===== src/rtl/alu_drv_pkg.sv =====
// alu_drv_pkg: shared constants, controller states and op helpers
// for the ALU command driver and its command FIFO.
package alu_drv_pkg;

  localparam int W = 8;

  localparam logic [2:0] OP_ADD = 3'b000;
  localparam logic [2:0] OP_SUB = 3'b001;

  typedef enum logic [1:0] {
    IDLE,
    DRIVE,
    RESP
  } state_t;

  function automatic logic is_supported(
    input logic [2:0] op
  );
    return (op == OP_ADD) || (op == OP_SUB);
  endfunction

endpackage


===== src/rtl/alu_cmd_fifo.sv =====
// alu_cmd_fifo: small synchronous FIFO holding packed commands
// between the request stream and the ALU controller.
module alu_cmd_fifo #(
  parameter int DEPTH = 4,
  parameter int DW    = 20
) (
  input  logic          clk,
  input  logic          rst,
  input  logic          push,
  input  logic [DW-1:0] din,
  input  logic          pop,
  output logic [DW-1:0] dout,
  output logic          full,
  output logic          empty
);

  localparam int AW = $clog2(DEPTH);

  logic [DW-1:0] mem [DEPTH];
  logic [AW-1:0] wptr;
  logic [AW-1:0] rptr;
  logic [AW:0]   cnt;
  logic          do_push;
  logic          do_pop;

  assign full    = (cnt == (AW+1)'(DEPTH));
  assign empty   = (cnt == '0);
  assign do_push = push && !full;
  assign do_pop  = pop && !empty;
  assign dout    = mem[rptr];

  // Pointers wrap naturally because DEPTH is a power of two.
  always_ff @(posedge clk) begin
    if (rst) begin
      wptr <= '0;
      rptr <= '0;
      cnt  <= '0;
    end else begin
      if (do_push) wptr <= wptr + 1'b1;
      if (do_pop)  rptr <= rptr + 1'b1;
      case ({do_push, do_pop})
        2'b10:   cnt <= cnt + 1'b1;
        2'b01:   cnt <= cnt - 1'b1;
        default: cnt <= cnt;
      endcase
    end
  end

  // Storage is data only; validity is tracked by cnt.
  always_ff @(posedge clk) begin
    if (do_push) mem[wptr] <= din;
  end

endmodule


===== src/rtl/alu_cmd_driver.sv =====
// alu_cmd_driver: buffers ALU commands, drives the combinational
// ALU for a settle time and returns results in command order.
module alu_cmd_driver #(
  parameter int DEPTH      = 4,
  parameter int SETTLE_CYC = 1,
  parameter int W          = 8
) (
  input  logic         clk,
  input  logic         rst,
  input  logic         cmd_valid,
  output logic         cmd_ready,
  input  logic [W-1:0] cmd_a,
  input  logic [W-1:0] cmd_b,
  input  logic [2:0]   cmd_op,
  input  logic         cmd_chain,
  output logic [W-1:0] alu_a,
  output logic [W-1:0] alu_b,
  output logic [2:0]   alu_sel,
  input  logic [W-1:0] alu_y,
  output logic         res_valid,
  input  logic         res_ready,
  output logic [W-1:0] res_y,
  output logic         res_err
);

  import alu_drv_pkg::*;

  localparam int EW = 2*W + 4;
  localparam int CW =
    (SETTLE_CYC > 1) ? $clog2(SETTLE_CYC) : 1;
  localparam logic [CW-1:0] CNT_INIT =
    CW'(SETTLE_CYC - 1);

  state_t state_q;
  state_t state_d;

  logic [EW-1:0] fifo_din;
  logic [EW-1:0] head;
  logic          fifo_full;
  logic          fifo_empty;
  logic          cmd_push;

  logic [W-1:0]  head_a;
  logic [W-1:0]  head_b;
  logic [2:0]    head_op;
  logic          head_chain;

  logic          res_hs;
  logic          load;
  logic          ld_sup;
  logic          capture;

  logic [W-1:0]  acc_q;
  logic [CW-1:0] cnt_q;

  logic [W-1:0]  alu_a_d;
  logic [W-1:0]  alu_b_d;
  logic [2:0]    alu_sel_d;
  logic [W-1:0]  res_y_d;
  logic          res_err_d;
  logic          res_valid_d;
  logic [W-1:0]  acc_d;
  logic [CW-1:0] cnt_d;

  assign cmd_ready = !rst && !fifo_full;
  assign cmd_push  = cmd_valid && cmd_ready;
  assign fifo_din  = {cmd_a, cmd_b, cmd_op, cmd_chain};

  alu_cmd_fifo #(
    .DEPTH (DEPTH),
    .DW    (EW)
  ) u_fifo (
    .clk   (clk),
    .rst   (rst),
    .push  (cmd_push),
    .din   (fifo_din),
    .pop   (load),
    .dout  (head),
    .full  (fifo_full),
    .empty (fifo_empty)
  );

  assign head_a     = head[EW-1 -: W];
  assign head_b     = head[W+3 -: W];
  assign head_op    = head[3:1];
  assign head_chain = head[0];

  // RESP always has res_valid set, so ready alone completes it.
  assign res_hs  = (state_q == RESP) && res_ready;
  assign load    = !fifo_empty &&
                   ((state_q == IDLE) || res_hs);
  assign ld_sup  = is_supported(head_op);
  assign capture = (state_q == DRIVE) && (cnt_q == '0);

  // State register.
  always_ff @(posedge clk) begin
    if (rst) state_q <= IDLE;
    else     state_q <= state_d;
  end

  // Next state: a load decides between settling and an error reply.
  always_comb begin
    state_d = state_q;
    unique case (state_q)
      IDLE: begin
        if (load) state_d = ld_sup ? DRIVE : RESP;
      end
      DRIVE: begin
        if (capture) state_d = RESP;
      end
      RESP: begin
        if (res_hs) begin
          if (load) state_d = ld_sup ? DRIVE : RESP;
          else      state_d = IDLE;
        end
      end
      default: state_d = IDLE;
    endcase
  end

  // Output next values: load, capture, countdown and release.
  always_comb begin
    alu_a_d     = alu_a;
    alu_b_d     = alu_b;
    alu_sel_d   = alu_sel;
    res_y_d     = res_y;
    res_err_d   = res_err;
    res_valid_d = res_valid;
    acc_d       = acc_q;
    cnt_d       = cnt_q;
    if (res_hs) res_valid_d = 1'b0;
    if (load) begin
      alu_a_d   = head_chain ? acc_q : head_a;
      alu_b_d   = head_b;
      alu_sel_d = head_op;
      cnt_d     = CNT_INIT;
      if (!ld_sup) begin
        res_y_d     = '0;
        res_err_d   = 1'b1;
        res_valid_d = 1'b1;
      end
    end else if (capture) begin
      res_y_d     = alu_y;
      acc_d       = alu_y;
      res_err_d   = 1'b0;
      res_valid_d = 1'b1;
    end else if (state_q == DRIVE) begin
      cnt_d = cnt_q - 1'b1;
    end
  end

  // Output and accumulator registers.
  always_ff @(posedge clk) begin
    if (rst) begin
      alu_a     <= '0;
      alu_b     <= '0;
      alu_sel   <= '0;
      res_y     <= '0;
      res_err   <= 1'b0;
      res_valid <= 1'b0;
      acc_q     <= '0;
      cnt_q     <= '0;
    end else begin
      alu_a     <= alu_a_d;
      alu_b     <= alu_b_d;
      alu_sel   <= alu_sel_d;
      res_y     <= res_y_d;
      res_err   <= res_err_d;
      res_valid <= res_valid_d;
      acc_q     <= acc_d;
      cnt_q     <= cnt_d;
    end
  end

endmodule


===== config.mk =====
export PLATFORM = asap7
export DESIGN_NAME = alu_cmd_driver
export DESIGN_NICKNAME = d
export VERILOG_FILES = /design/src/rtl/alu_drv_pkg.sv /design/src/rtl/alu_cmd_fifo.sv /design/src/rtl/alu_cmd_driver.sv
export SDC_FILE = /design/constraint.sdc
export NUM_CORES = 1
export LEC_CHECK = 0
export BUFFER_PORTS_ARGS = -buffer_cell BUFx2_ASAP7_75t_R
export CAP_MARGIN = 20
export CORE_UTILIZATION = 64
export CORNER = WC
export DETAILED_ROUTE_END_ITERATION = 6
export PLACE_DENSITY = 0.87
export SKIP_LAST_GASP = 1
export SYNTH_ARGS = -nofsm -noshare
export SYNTH_HDL_FRONTEND = slang
export SYNTH_SLANG_ARGS = --single-unit

===== constraint.sdc =====
# times in ps, capacitances in fF
create_clock -name clk -period 940 [get_ports clk]
set_clock_uncertainty 10 [all_clocks]
set_input_delay 47 -clock clk [delete_from_list [all_inputs] [get_ports clk]]
set_output_delay 47 -clock clk [all_outputs]
set_load 1 [all_outputs]

Word level (Yosys, flattened, before mapping)

Memories as Yosys holds them, arrays and structs flattened. A register that Yosys moved wholly into a read port is not among the register bits.
Cells that the tools add are included.

$add $sub $neg: 5
Multiply operators: 0
Divide/modulo/power cells: 0
Magnitude comparators: 0
Eq/ne operators: 10
Shift operators: 0
Multiplexer cells: 22
Bitwise operators: 3
Reduce and logical (&&, ||, !) cells: 22

Operators by type and width:

| cell                | count |
|---|---|
| $mux 8              | 4 |
| $mux 2              | 7 |
| $mux 1              | 9 |
| $logic_and 1x1->1   | 7 |
| $logic_not 3->1     | 2 |
| $ne 2x2->1 const B  | 3 |
| $pmux 2 s3          | 1 |
| $pmux 3 s2          | 1 |
| $reduce_and 2->1    | 3 |
| $add 2x1->2 const B | 2 |
| $eq 2x1->1 const B  | 2 |
| $eq 2x2->1 const B  | 2 |
| $reduce_bool 2->1   | 2 |
| $add 3x1->3 const B | 1 |
| $eq 3x1->1 const B  | 1 |
| $eq 3x3->1 const B  | 1 |
| $logic_not 1->1     | 3 |
| $not 1->1           | 3 |
| $reduce_and 3->1    | 1 |
| $sub 3x1->3 const B | 1 |
| $logic_not 2->1     | 1 |
| $logic_or 1x1->1    | 2 |
| $ne 2x1->1 const B  | 1 |
| $reduce_or 2->1     | 1 |
| $sub 1x1->1 const B | 1 |

Register bits: 47
Bits in latches: 0
Memory bits (writable): 80
Bits in read-only memories: 0
Input port bits: 32
Output and inout port bits: 30
Memories: 1

Memories:

| memory     | words | bits a word | rd ports | clocked after memory_dff | write ports | RTL line           | RTL |
|---|---|---|---|---|---|---|---|
| u_fifo.mem | 4     | 20          | 1        | 1                        | 1           | alu_cmd_fifo.sv:19 | `logic [DW-1:0] mem [DEPTH];` |

Longest topological paths before layout

Gate-level depths: netlist of the first run.

Depth in word-level cells: 7
Mapped depth: 8
Mapped depth without buffers: 5

Hierarchy

A second synthesis of the first run with hierarchy kept.

Cells, all modules: 700
Area total of the unflattened synthesis: 87.859 µm²

Modules (own cells, without submodules):

| module         | times used | cells each | area an instance (µm²) | seq. area each (µm²) |
|---|---|---|---|---|
| alu_cmd_fifo   | 1          | 491        | 60.930                 | 25.952 |
| alu_cmd_driver | 1          | 209        | 26.929                 | 11.664 |

Worst setup path before layout of the first run

No wires, ideal clock.

Path type: flip-flop to flip-flop
Start point: register with a tool-made name
End point: register state_q[0]
Library setup time: 29.9 ps
Arrival time: 370.9 ps
Setup slack: 529.2 ps
Cell stages (with the launch flop): 8
Period minus slack after synthesis: 410.8 ps
Cells stage by stage: DFFHQNx1 -> BUFx12f -> BUFx12f -> OA211x2 -> OR5x1 -> BUFx3 -> INVx1 -> AO33x2

RTL lines:

| what                 | RTL line             | RTL |
|---|---|---|
| to (signal assigned) | alu_cmd_driver.sv:98 | `else state_q <= state_d;` |
| to (decl)            | alu_cmd_driver.sv:34 | `state_t state_q;` |

==> parameters.txt, run 1 <==
Parameter                              Value

Routing
  Initial DRC Count ... 165
  DRC violations left ... 0
  Total Routed Length ... 1610 um
  WL M2 ... 571 um
  Number of iterations in the first detailed-routing pass ... 4
  Total via count after detailed routing ... 6,120
  Routed wl M3 ... 800 um
  Average wire per cell in the routed design ... 1.89 um
  Routed length on M4 ... 194 um
  Final ANT Viol Nets ... 0
  Mean number of vias per cell ... 7.17

STA
  Final-layout setup total negative slack ... 0 ps
  Final number of hold-violating endpoints ... 0
  # setup viols final ... 0
  Final Critical Period ... 655 ps
  Unrepaired setup endpoints after global routing ... false
  Fin Hold WS ... 6.32 ps
  Achievable clock frequency ... 1.53 GHz
  Transition at the pin with the smallest max-transition slack ... 284 ps
  Max-slew violation count ... 0
  Ratio of final minimum period to clock period ... 69.7%
  Tightest slew margin relative to the limit ... 11.1%

Power
  Leakage power figure ... 1160 nW
  Relative contribution of the clock network to total power ... 26.0%
  Sequential cell fraction of total power ... 40.7%
  Highest ir drop seen on vdd ... 2.20 mV
  Switching power summed over all nets ... 0.154 mW
  Ratio of total power to cell area ... 5430 nW/um2
  Internal Power ... 0.370 mW
  Gate power share ... 33.3%
  Proportion of total power due to net switching ... 29.3%

Layout
  Final nets ... 789
  Final Instance Count excl. Fillers ... 854
  Share of post-route cells with drive strength above 1 ... 33.4%
  Final standard cell area without fillers ... 96.6 um2
  Area growth from synthesis to layout ... 13.9%
  N_diodes ... 0

Logic synthesis
  Main area contributors after synthesis ... DFFHQNx1 44%, AO21x1 9.3%, OA211x2 7.3%
  Area fraction of the dominant cell type after synthesis ... 44.3%
  Synthesized area per cell ... 0.127 um2
  Synthesized netlist net count ... 701
  Library cell with the largest summed area after synthesis ... DFFHQNx1
  Ys Warns ... 1
  Number of instances in the synthesized netlist ... 669
  Post-Syn Area ... 84.8 um2
  Register bit total from synthesis ... 129
  Sequential element share of the synthesized area ... 44.3%
  Synth cell types ... 27

Setup path
  CP required ... 1021 ps
  Path type of the worst setup path ... flop to flop
  Critical path data arrival time ... 736 ps
  Critical-path maximum fanout ... 21
  Kind of launch point of the worst setup path ... flop
  Nature of the critical path endpoint ... flop
  Worst reg-to-reg path cell count ... 5

Floorplan
  Placeable core area ... 130 um2
  I/O pin cnt ... 62
  Floorplan die area ... 183 um2
  Die X-Extent ... 13.5 um
  Number of cell rows ... 42
  Starting density of the core ... 65.3%
  Overall die height ... 13.5 um

Clocking
  Clock latency at the later pin of the worst-skew pair ... 123 ps
  TritonCTS clock tree ... done
  Total CTS buffers ... 17
  Sink count of the clock tree ... 129
  Clock Tree Root ... BUFx4
  Number of buffers between clock root and the deepest sink ... 2
  Postcts setup bufs ... 0
  Clk slew on worst S/H paths ... 22 ps
  H-Tree Level Count ... 4

Place
  DP HPWL ... 988 um
  Weighted congestion reported at the end of routability-driven placement ... 0.541
  DP Area ... 86.0 um2
  Buffers on Ports ... 61
  Post-Place Cells ... 750

Global route
  Total congestion overflow after global routing ... 0
  Pin count of the biggest net entering global routing ... 46
  Total global routing track utilization ... 11.1%
  Number of global-route vias before repair ... 5,582
  First-pass GRT wire length ... 2600 um

Flow run
  Number of max-cap violations ... 0

Outcome
  Result of the run ... complete, no violations

Hold path
  Tightest Hold Check Type ... primary input to flop
  Min-Delay Path Depth ... 4
[metrics by stage]
| stage | util [%] | setup WS [ps] | power (mW) |
|---|---|---|---|
| finish | 74.4 | 285 | 0.525 |
| floorplan | - | 529 | 0.379 |
| global route | 74.4 | 270 | 0.541 |
| CTS | 74.3 | 306 | 0.524 |
| detailed placement | 66.2 | 315 | 0.386 |
| global placement | 66.2 | 325 | 0.383 |
[cells in the mapped netlist]
library cell and count:
NAND2x1 60, NOR2x1 61, AO21x2 1, OA211x2 53, BUFx12f 4, BUFx4f 2, DFFHQNx1 129, AND4x1 38
BUFx6f 1, AOI21x1 10, OR4x1 3, OA21x2 14, OR5x1 1, XOR2x2 1, OR3x1 22, AO33x2 1
BUFx3 16, OR2x2 3, XNOR2x2 3, NAND3x1 2, BUFx2 48, AO21x1 90, AND3x1 8, AO32x1 8
INVx1 82, AND2x2 7, OAI21x1 1
[sequential cells by signal, summed over array words and instances, names as in the netlist, 2 cells and up, named ones only]
register     count
u_fifo.mem      80
state_q          2
alu_sel          3
acc_q            8
u_fifo.cnt       3
alu_b            8
u_fifo.rptr      2
alu_a            8
res_y            8
u_fifo.wptr      2
[per-layer routing]
metal | global-route usage (%) | share of wire [%]
M2 | 25.2 | 35
M3 | 22.0 | 50
M4 | 3.69 | 12
M5 | 3.39 | 2.7
M6 | 0 | 0
M7 | 0 | 0
[final timing paths]
kind                                         from                end  slack (ps)
worst min register to register  u_fifo.mem[2][12]  u_fifo.mem[2][12]          87
worst min-delay path                     cmd_b[4]   u_fifo.mem[1][8]           6
worst max-delay path                         flop           res_y[0]         285
worst max register to register               flop           res_y[0]         285
[cell usage in the layout, fill, tap and decap left out, types with 2 or more instances in the layout]
| cell | instances |
|---|---|
| INVx1 | 81 |
| XNOR2x2 | 3 |
| OR4x1 | 3 |
| OR2x2 | 3 |
| AO32x1 | 8 |
| AOI21x1 | 10 |
| OR3x1 | 22 |
| NAND2x1 | 60 |
| BUFx4f | 4 |
| AND2x2 | 7 |
| OA21x2 | 14 |
| NAND3x1 | 2 |
| AND3x1 | 8 |
| BUFx10 | 22 |
| AND4x1 | 38 |
| NOR2x1 | 61 |
| AO21x1 | 90 |
| OA211x2 | 53 |
| DFFHQNx1 | 128 |
| BUFx2 | 144 |
[power groups by stage]
| stage | Sequential, mW | Combinational, mW | Clock, mW |
|---|---|---|---|
| floorplan | 0.210 | 0.169 | 0 |
| global placement | 0.217 | 0.166 | 0 |
| detailed placement | 0.218 | 0.168 | 0 |
| CTS | 0.214 | 0.174 | 0.137 |
| global route | 0.216 | 0.184 | 0.142 |
| finish | 0.214 | 0.175 | 0.136 |
[critical path, cell delays in order, from the launching register on]
cell and delay, ps:
DFFHQNx1 165, INVx1 139, OA211x2 113, OR5x1 118, AO21x1 54, AOI21x1 18
[what timing repair did]
| action | 4_1_cts | 5_1_grt |
|---|---|---|
| resized for setup | 0 | 0 |
| endpoints found under the hold margin | 98 | 4 |
| hold buffers | 69 | 3 |
[cell type report]
type,instances,area [um2]
Inverter,82,3.60
Timing Repair Buffer,140,10.2
Fill cell,580,33.2
Tap cell,84,2.45
Multi-Input combinational cell,387,37.3
Sequential cell,129,37.6
Clock buffer,32,5.42
[kinds of logic after synthesis]
kind of cell | count (synthesis) | synth area share [%]
flops | 129 | 44.3
xor+xnor | 4 | 0.756
simple gates | 205 | 22.1
compound gates | 178 | 21.2
buf+inv | 153 | 11.7
Note: power is estimated with default switching activity, not from simulation.
==> run 2: changes to the inputs <==
- CORE_UTILIZATION: 64 -> 59
- PLACE_DENSITY: 0.87 -> 0.81
- clock period: 940 -> 640 ps (I/O delays scaled with it)
==> run 2 against run 1 <==
First-iteration DRC count decreased by 4.2%; power increased by 48%; sequential share of layout area decreased by 1.2 points; critical endpoint is now u_fifo.mem[0][5]; largest power group unchanged.
==> parameters.txt, run 2 (synthesis gave the netlist of run 1 again) <==
Parameter                              Value

Outcome
  Result of the run ... complete, no violations

Global route
  Pin count of the biggest net entering global routing ... 45 (-2.2%)
  Number of global-route vias before repair ... 5,849 (+4.8%)
  Total global routing track utilization ... 10.3% (-0.83 points)
  Total congestion overflow after global routing ... 0 (unchanged)
  First-pass GRT wire length ... 2620 um (+0.50%)

Setup path
  Path type of the worst setup path ... flop to flop
  R2R setup slack ... 96 ps (-189 ps)
  Kind of launch point of the worst setup path ... flop
  Critical path data arrival time ... 650 ps (-86 ps)
  CP required ... 746 ps (-275 ps)
  Nature of the critical path endpoint ... flop
  Critical-path maximum fanout ... 28 (+33%)

Clocking
  Total CTS buffers ... 17 (unchanged)
  Clock latency at the later pin of the worst-skew pair ... 123 ps (about the same)
  Clk slew on worst S/H paths ... 21 ps (about the same)
  Number of buffers between clock root and the deepest sink ... 2 (unchanged)
  H-Tree Level Count ... 4 (unchanged)
  Clock Tree Root ... BUFx4
  Sink count of the clock tree ... 129 (unchanged)
  TritonCTS clock tree ... done

Routing
  Total via count after detailed routing ... 6,188 (+1.1%)
  Mean number of vias per cell ... 6.87 (-4.2%)
  Number of iterations in the first detailed-routing pass ... 4 (unchanged)
  Final ANT Viol Nets ... 0 (unchanged)
  DRC violations left ... 0 (unchanged)
  Average wire per cell in the routed design ... 1.76 um (-6.7%)
  Total Routed Length ... 1590 um (-1.6%)
  Initial DRC Count ... 158 (-4.2%)

Layout
  Commonest non-fill, non-tap cell in the layout ... BUFx2
  N_diodes ... 0 (unchanged)
  Top reg by flops ... u_fifo.mem
  Final Instance Count excl. Fillers ... 901 (+5.5%)
  Final standard cell area without fillers ... 99.8 um2 (+3.2%)
  Commonest cells after routing, fill and taps aside ... 182 x BUFx2, 128 x DFFHQNx1, 90 x AO21x1
  Number of flip-flops in the largest register ... 80 (unchanged)
  Final nets ... 832 (+5.4%)
  Share of post-route cells with drive strength above 1 ... 36.9% (+3.5 points)
  Area growth from synthesis to layout ... 17.6%

STA
  Final number of hold-violating endpoints ... 0 (unchanged)
  Final-layout setup total negative slack ... 0 ps (unchanged)
  Tightest slew margin relative to the limit ... 11.9% (+0.73 points)
  # setup viols final ... 0 (unchanged)
  Final Critical Period ... 544 ps (-111 ps)
  Unrepaired setup endpoints after global routing ... false
  Fin Hold WS ... 1.92 ps (-4.40 ps)
  Max-slew violation count ... 0 (unchanged)
  Ratio of final minimum period to clock period ... 85.0% (+15 points)
  Transition at the pin with the smallest max-transition slack ... 282 ps (-2.34 ps)
  Achievable clock frequency ... 1.84 GHz (+20%)

Floorplan
  Placeable core area ... 142 um2 (+9.2%)
  Floorplan die area ... 196 um2 (+7.2%)
  Starting density of the core ... 59.8% (-5.5 points)
  Number of cell rows ... 44 (+4.8%)
  Die X-Extent ... 14.0 um (+3.5%)
  Overall die height ... 14.0 um (+3.5%)
  I/O pin cnt ... 62 (unchanged)

Place
  DP HPWL ... 1000 um (+1.5%)
  Weighted congestion reported at the end of routability-driven placement ... 0.541 (about the same)
  DP Area ... 86.6 um2 (+0.73%)
  Buffers on Ports ... 61 (unchanged)
  Post-Place Cells ... 761 (+1.5%)

Power
  Power consumption ... 0.779 mW (+48%)
  Leakage power figure ... 1210 nW (+4.2%)
  Ratio of total power to cell area ... 7810 nW/um2 (+44%)
  Highest ir drop seen on vdd ... 2.46 mV (+12%)

Hold path
  Tightest Hold Check Type ... primary input to flop

Flow run
  Number of max-cap violations ... 0 (unchanged)
-- run 2: path summary, 6_finish.rpt --
kind / endpoint / depth (start not counted) / startpoint
worst max-delay path: u_fifo.mem[0][5] / 7 / u_fifo.cnt[0]
worst min-delay path: u_fifo.rptr[0] / 4 / rst
worst max register to register: u_fifo.mem[0][5] / 7 / u_fifo.cnt[0]
worst min register to register: u_fifo.mem[3][3] / 2 / u_fifo.mem[3][3]
-- run 2: timing repair --
action / 4_1_cts / 5_1_grt
setup buffers: 0 / 0
endpoints found under the hold margin: 99 / 1
resized for setup: 0 / 0
hold buffers: 107 / 1
-- run 2: worst max-delay path: stages, from the launching register on --
cell and delay, ps:
DFFHQNx1 103, NAND2x1 43, OA211x2 95, AND3x1 57, BUFx2 105, NOR2x1 41, AO21x1 41, BUFx2 31
-- run 2: cell type report --
class	instances	area [um2]
repair buffers	183	13.4
flip-flops and latches	129	37.6
fillers	715	42.0
clock inverters	6	0.437
well taps	88	2.57
clock buffers	26	4.86
inverters	82	3.60
multi-input cells	387	37.3
-- run 2: through the flow --
step	setup slack [ps]	utilization (%)
after floorplan	229	-
after global placement	145	61.1
after detailed placement	141	61.1
after CTS	108	70.3
after global routing	81.0	70.4
final	96.1	70.4
-- run 2: power by group --
group | switching, mW | leakage [nW] | internal [mW]
logic | 0.129 | 748 | 0.145
registers | 0.0313 | 360 | 0.276
clock network | 0.0732 | 105 | 0.123
-- run 2: per-layer routing --
layer  GRT usage, %  wire (um)
M7                0          0
M6                0          2
M5             3.11         43
M4             3.19        170
M3             21.0        786
M2             22.6        582
==> run 3: changes to the inputs <==
- clock period: 640 -> 506 ps (I/O delays scaled with it)
==> run 3 against run 2 <==
Power grew 27%; critical path depth is the same; design area rose by 0.72%; final cell count up 0.67%; non-clock buffer count increased by 7; highest routed layer is now M5; worst hold slack gained 4.5 ps.
==> parameters.txt, run 3 (synthesis gave the netlist of run 1 again) <==
Parameter                              Value

Layout
  Commonest cells after routing, fill and taps aside ... 189 x BUFx2, 128 x DFFHQNx1, 90 x AO21x1
  Top reg by flops ... u_fifo.mem
  Final nets ... 839 (+0.84%)
  Final standard cell area without fillers ... 100 um2 (+0.72%)
  Utilization after layout ... 70.9% (+0.50 points)
  Share of post-route cells with drive strength above 1 ... 37.4% (+0.46 points)
  Area growth from synthesis to layout ... 18.4%
  N_diodes ... 0 (unchanged)
  Number of flip-flops in the largest register ... 80 (unchanged)
  Commonest non-fill, non-tap cell in the layout ... BUFx2

Flow run
  Number of max-cap violations ... 0 (unchanged)

STA
  Final number of hold-violating endpoints ... 0 (unchanged)
  # setup viols final ... 0 (unchanged)
  Max-slew violation count ... 0 (unchanged)
  Ratio of final minimum period to clock period ... 93.2% (+8.2 points)
  Fin Hold WS ... 6.45 ps (+4.53 ps)
  Unrepaired setup endpoints after global routing ... false
  Achievable clock frequency ... 2.12 GHz (+15%)
  Tightest slew margin relative to the limit ... 24.3% (+12 points)
  Final Critical Period ... 471 ps (-72.5 ps)
  Transition at the pin with the smallest max-transition slack ... 242 ps (-39.9 ps)
  Final-layout setup total negative slack ... 0 ps (unchanged)

Power
  Internal Power ... 0.699 mW (+29%)
  Highest ir drop seen on vdd ... 2.93 mV (+19%)
  Ratio of total power to cell area ... 9870 nW/um2 (+26%)
  Gate power share ... 35.2% (about the same)
  Sequential cell fraction of total power ... 39.2% (-0.2 points)
  Power consumption ... 0.992 mW (+27%)
  Leakage power figure ... 1230 nW (+1.6%)
  Switching power summed over all nets ... 0.291 mW (+25%)
  Relative contribution of the clock network to total power ... 25.6% (+0.4 points)
  Proportion of total power due to net switching ... 29.4% (-0.64 points)

Floorplan
  Number of cell rows ... 44 (unchanged)
  Placeable core area ... 142 um2 (unchanged)
  Die X-Extent ... 14.0 um (unchanged)
  Starting density of the core ... 59.8% (unchanged)
  Overall die height ... 14.0 um (unchanged)
  I/O pin cnt ... 62 (unchanged)
  Floorplan die area ... 196 um2 (unchanged)

Global route
  Total congestion overflow after global routing ... 0 (unchanged)
  Number of global-route vias before repair ... 5,835 (-0.24%)
  Pin count of the biggest net entering global routing ... 41 (-8.9%)
  Global-route track usage on M4 ... 2.96% (-0.22 points)
  Global route hottest layer ... M2
  First-pass GRT wire length ... 2690 um (+2.9%)
  Grt M2 use ... 23.4% (+0.73 points)
  Total global routing track utilization ... 10.7% (+0.40 points)
  GRT M3 Usage ... 21.9% (+0.96 points)

Routing
  Total Routed Length ... 1660 um (+4.4%)
  WL M2 ... 609 um (+4.6%)
  Routed wl M3 ... 826 um (+5.1%)
  Average wire per cell in the routed design ... 1.82 um (+3.7%)
  Total via count after detailed routing ... 6,261 (+1.2%)
  Mean number of vias per cell ... 6.90 (+0.51%)
  Routed length on M4 ... 167 um (-1.8%)
  DRC violations left ... 0 (unchanged)
  Number of iterations in the first detailed-routing pass ... 5 (+1)
  Final ANT Viol Nets ... 0 (unchanged)
  Initial DRC Count ... 206 (+30%)

Setup path
  Number of buffers and inverters on the critical path ... 2 (unchanged)
  Slowest library cell on the worst path ... DFFHQNx1
  Critical path data arrival time ... 576 ps (-74 ps)
  CP peak stage delay ... 104 ps (-2 ps)
  CP Launch Point ... u_fifo.cnt[0]
  Kind of launch point of the worst setup path ... flop
  CP required ... 610 ps (-136 ps)
  Nature of the critical path endpoint ... flop
  Critical-path maximum fanout ... 20 (-29%)
  Critical R2R Launch ... u_fifo.cnt[0]
  Kind of cell adding the most delay to the critical path ... simple AND/OR/NAND/NOR gates
  Most repeated library cell on the critical path ... BUFx2
  Critical Path, Cell by Cell ... NAND2x1 > OA211x2 > AND3x1 > BUFx2 > NOR2x1 > AO21x1 > BUFx2
  Path type of the worst setup path ... flop to flop

Clocking
  Total CTS buffers ... 17 (unchanged)
  TritonCTS clock tree ... done
  H-Tree Level Count ... 4 (unchanged)
  Clock latency at the later pin of the worst-skew pair ... 122 ps (about the same)
  Cells resized by post-CTS repair ... 0 (unchanged)
  Sink count of the clock tree ... 129 (unchanged)
  Clk slew on worst S/H paths ... 21 ps (about the same)
  Number of buffers between clock root and the deepest sink ... 2 (unchanged)
  Clock Tree Root ... BUFx4

Outcome
  Result of the run ... complete, no violations

Place
  Weighted congestion reported at the end of routability-driven placement ... 0.556 (+2.8%)
  DP Area ... 87.2 um2 (+0.71%)
  DP HPWL ... 1060 um (+6.1%)
  Buffers on Ports ... 61 (unchanged)

Hold path
  Tightest Hold Check Type ... primary input to flop
  Min-delay src ... cmd_valid
run 3: repair_timing:
item,in CTS,in global routing
setup endpoints to repair,0,0
hold buffers,108,0
hold endpoints to repair,101,0
setup buffers,0,0
run 3: layout make-up:
class / instances / area (um2)
Fill cell: 686 / 41.3
Sequential cell: 129 / 37.6
Multi-Input combinational cell: 387 / 37.3
Timing Repair Buffer: 190 / 14.0
Clock buffer: 31 / 5.39
Inverter: 82 / 3.60
Tap cell: 88 / 2.57
run 3: path summary, 6_finish.rpt:
kind,slack (ps),depth (start not counted),end
min,6,5,u_fifo.cnt[2]
min reg2reg,88,2,res_y[4]
max,35,7,u_fifo.mem[0][1]
max reg2reg,35,7,u_fifo.mem[0][1]
run 3: power groups by stage:
stage               sequential, mW  combinational, mW  clock (mW)
floorplan                    0.390              0.314           0
global placement             0.396              0.322           0
detailed placement           0.396              0.326           0
CTS                          0.389              0.348       0.254
global route                 0.392              0.367       0.263
finish                       0.389              0.349       0.254
run 3: routing by layer:
metal	up-vias	share of wire, %
M1	2507	-
M5	0	3.1
M7	-	0
M3	405	50
M4	59	10
M2	3290	37
M6	0	0
run 3: worst register-to-register path, stage by stage (launching register included):
cell and delay, ps:
DFFHQNx1 104, NAND2x1 44, OA211x2 62, AND3x1 46, BUFx2 88, NOR2x1 38, AO21x1 40, BUFx2 31
run 3: metrics by stage:
stage,setup slack (ps),instances
4_1_cts,43.4,907
3_5_place_dp,49.2,768
6_report,34.6,907
5_1_grt,20.6,907
3_3_place_gp,56.1,768
2_1_floorplan,95.2,669
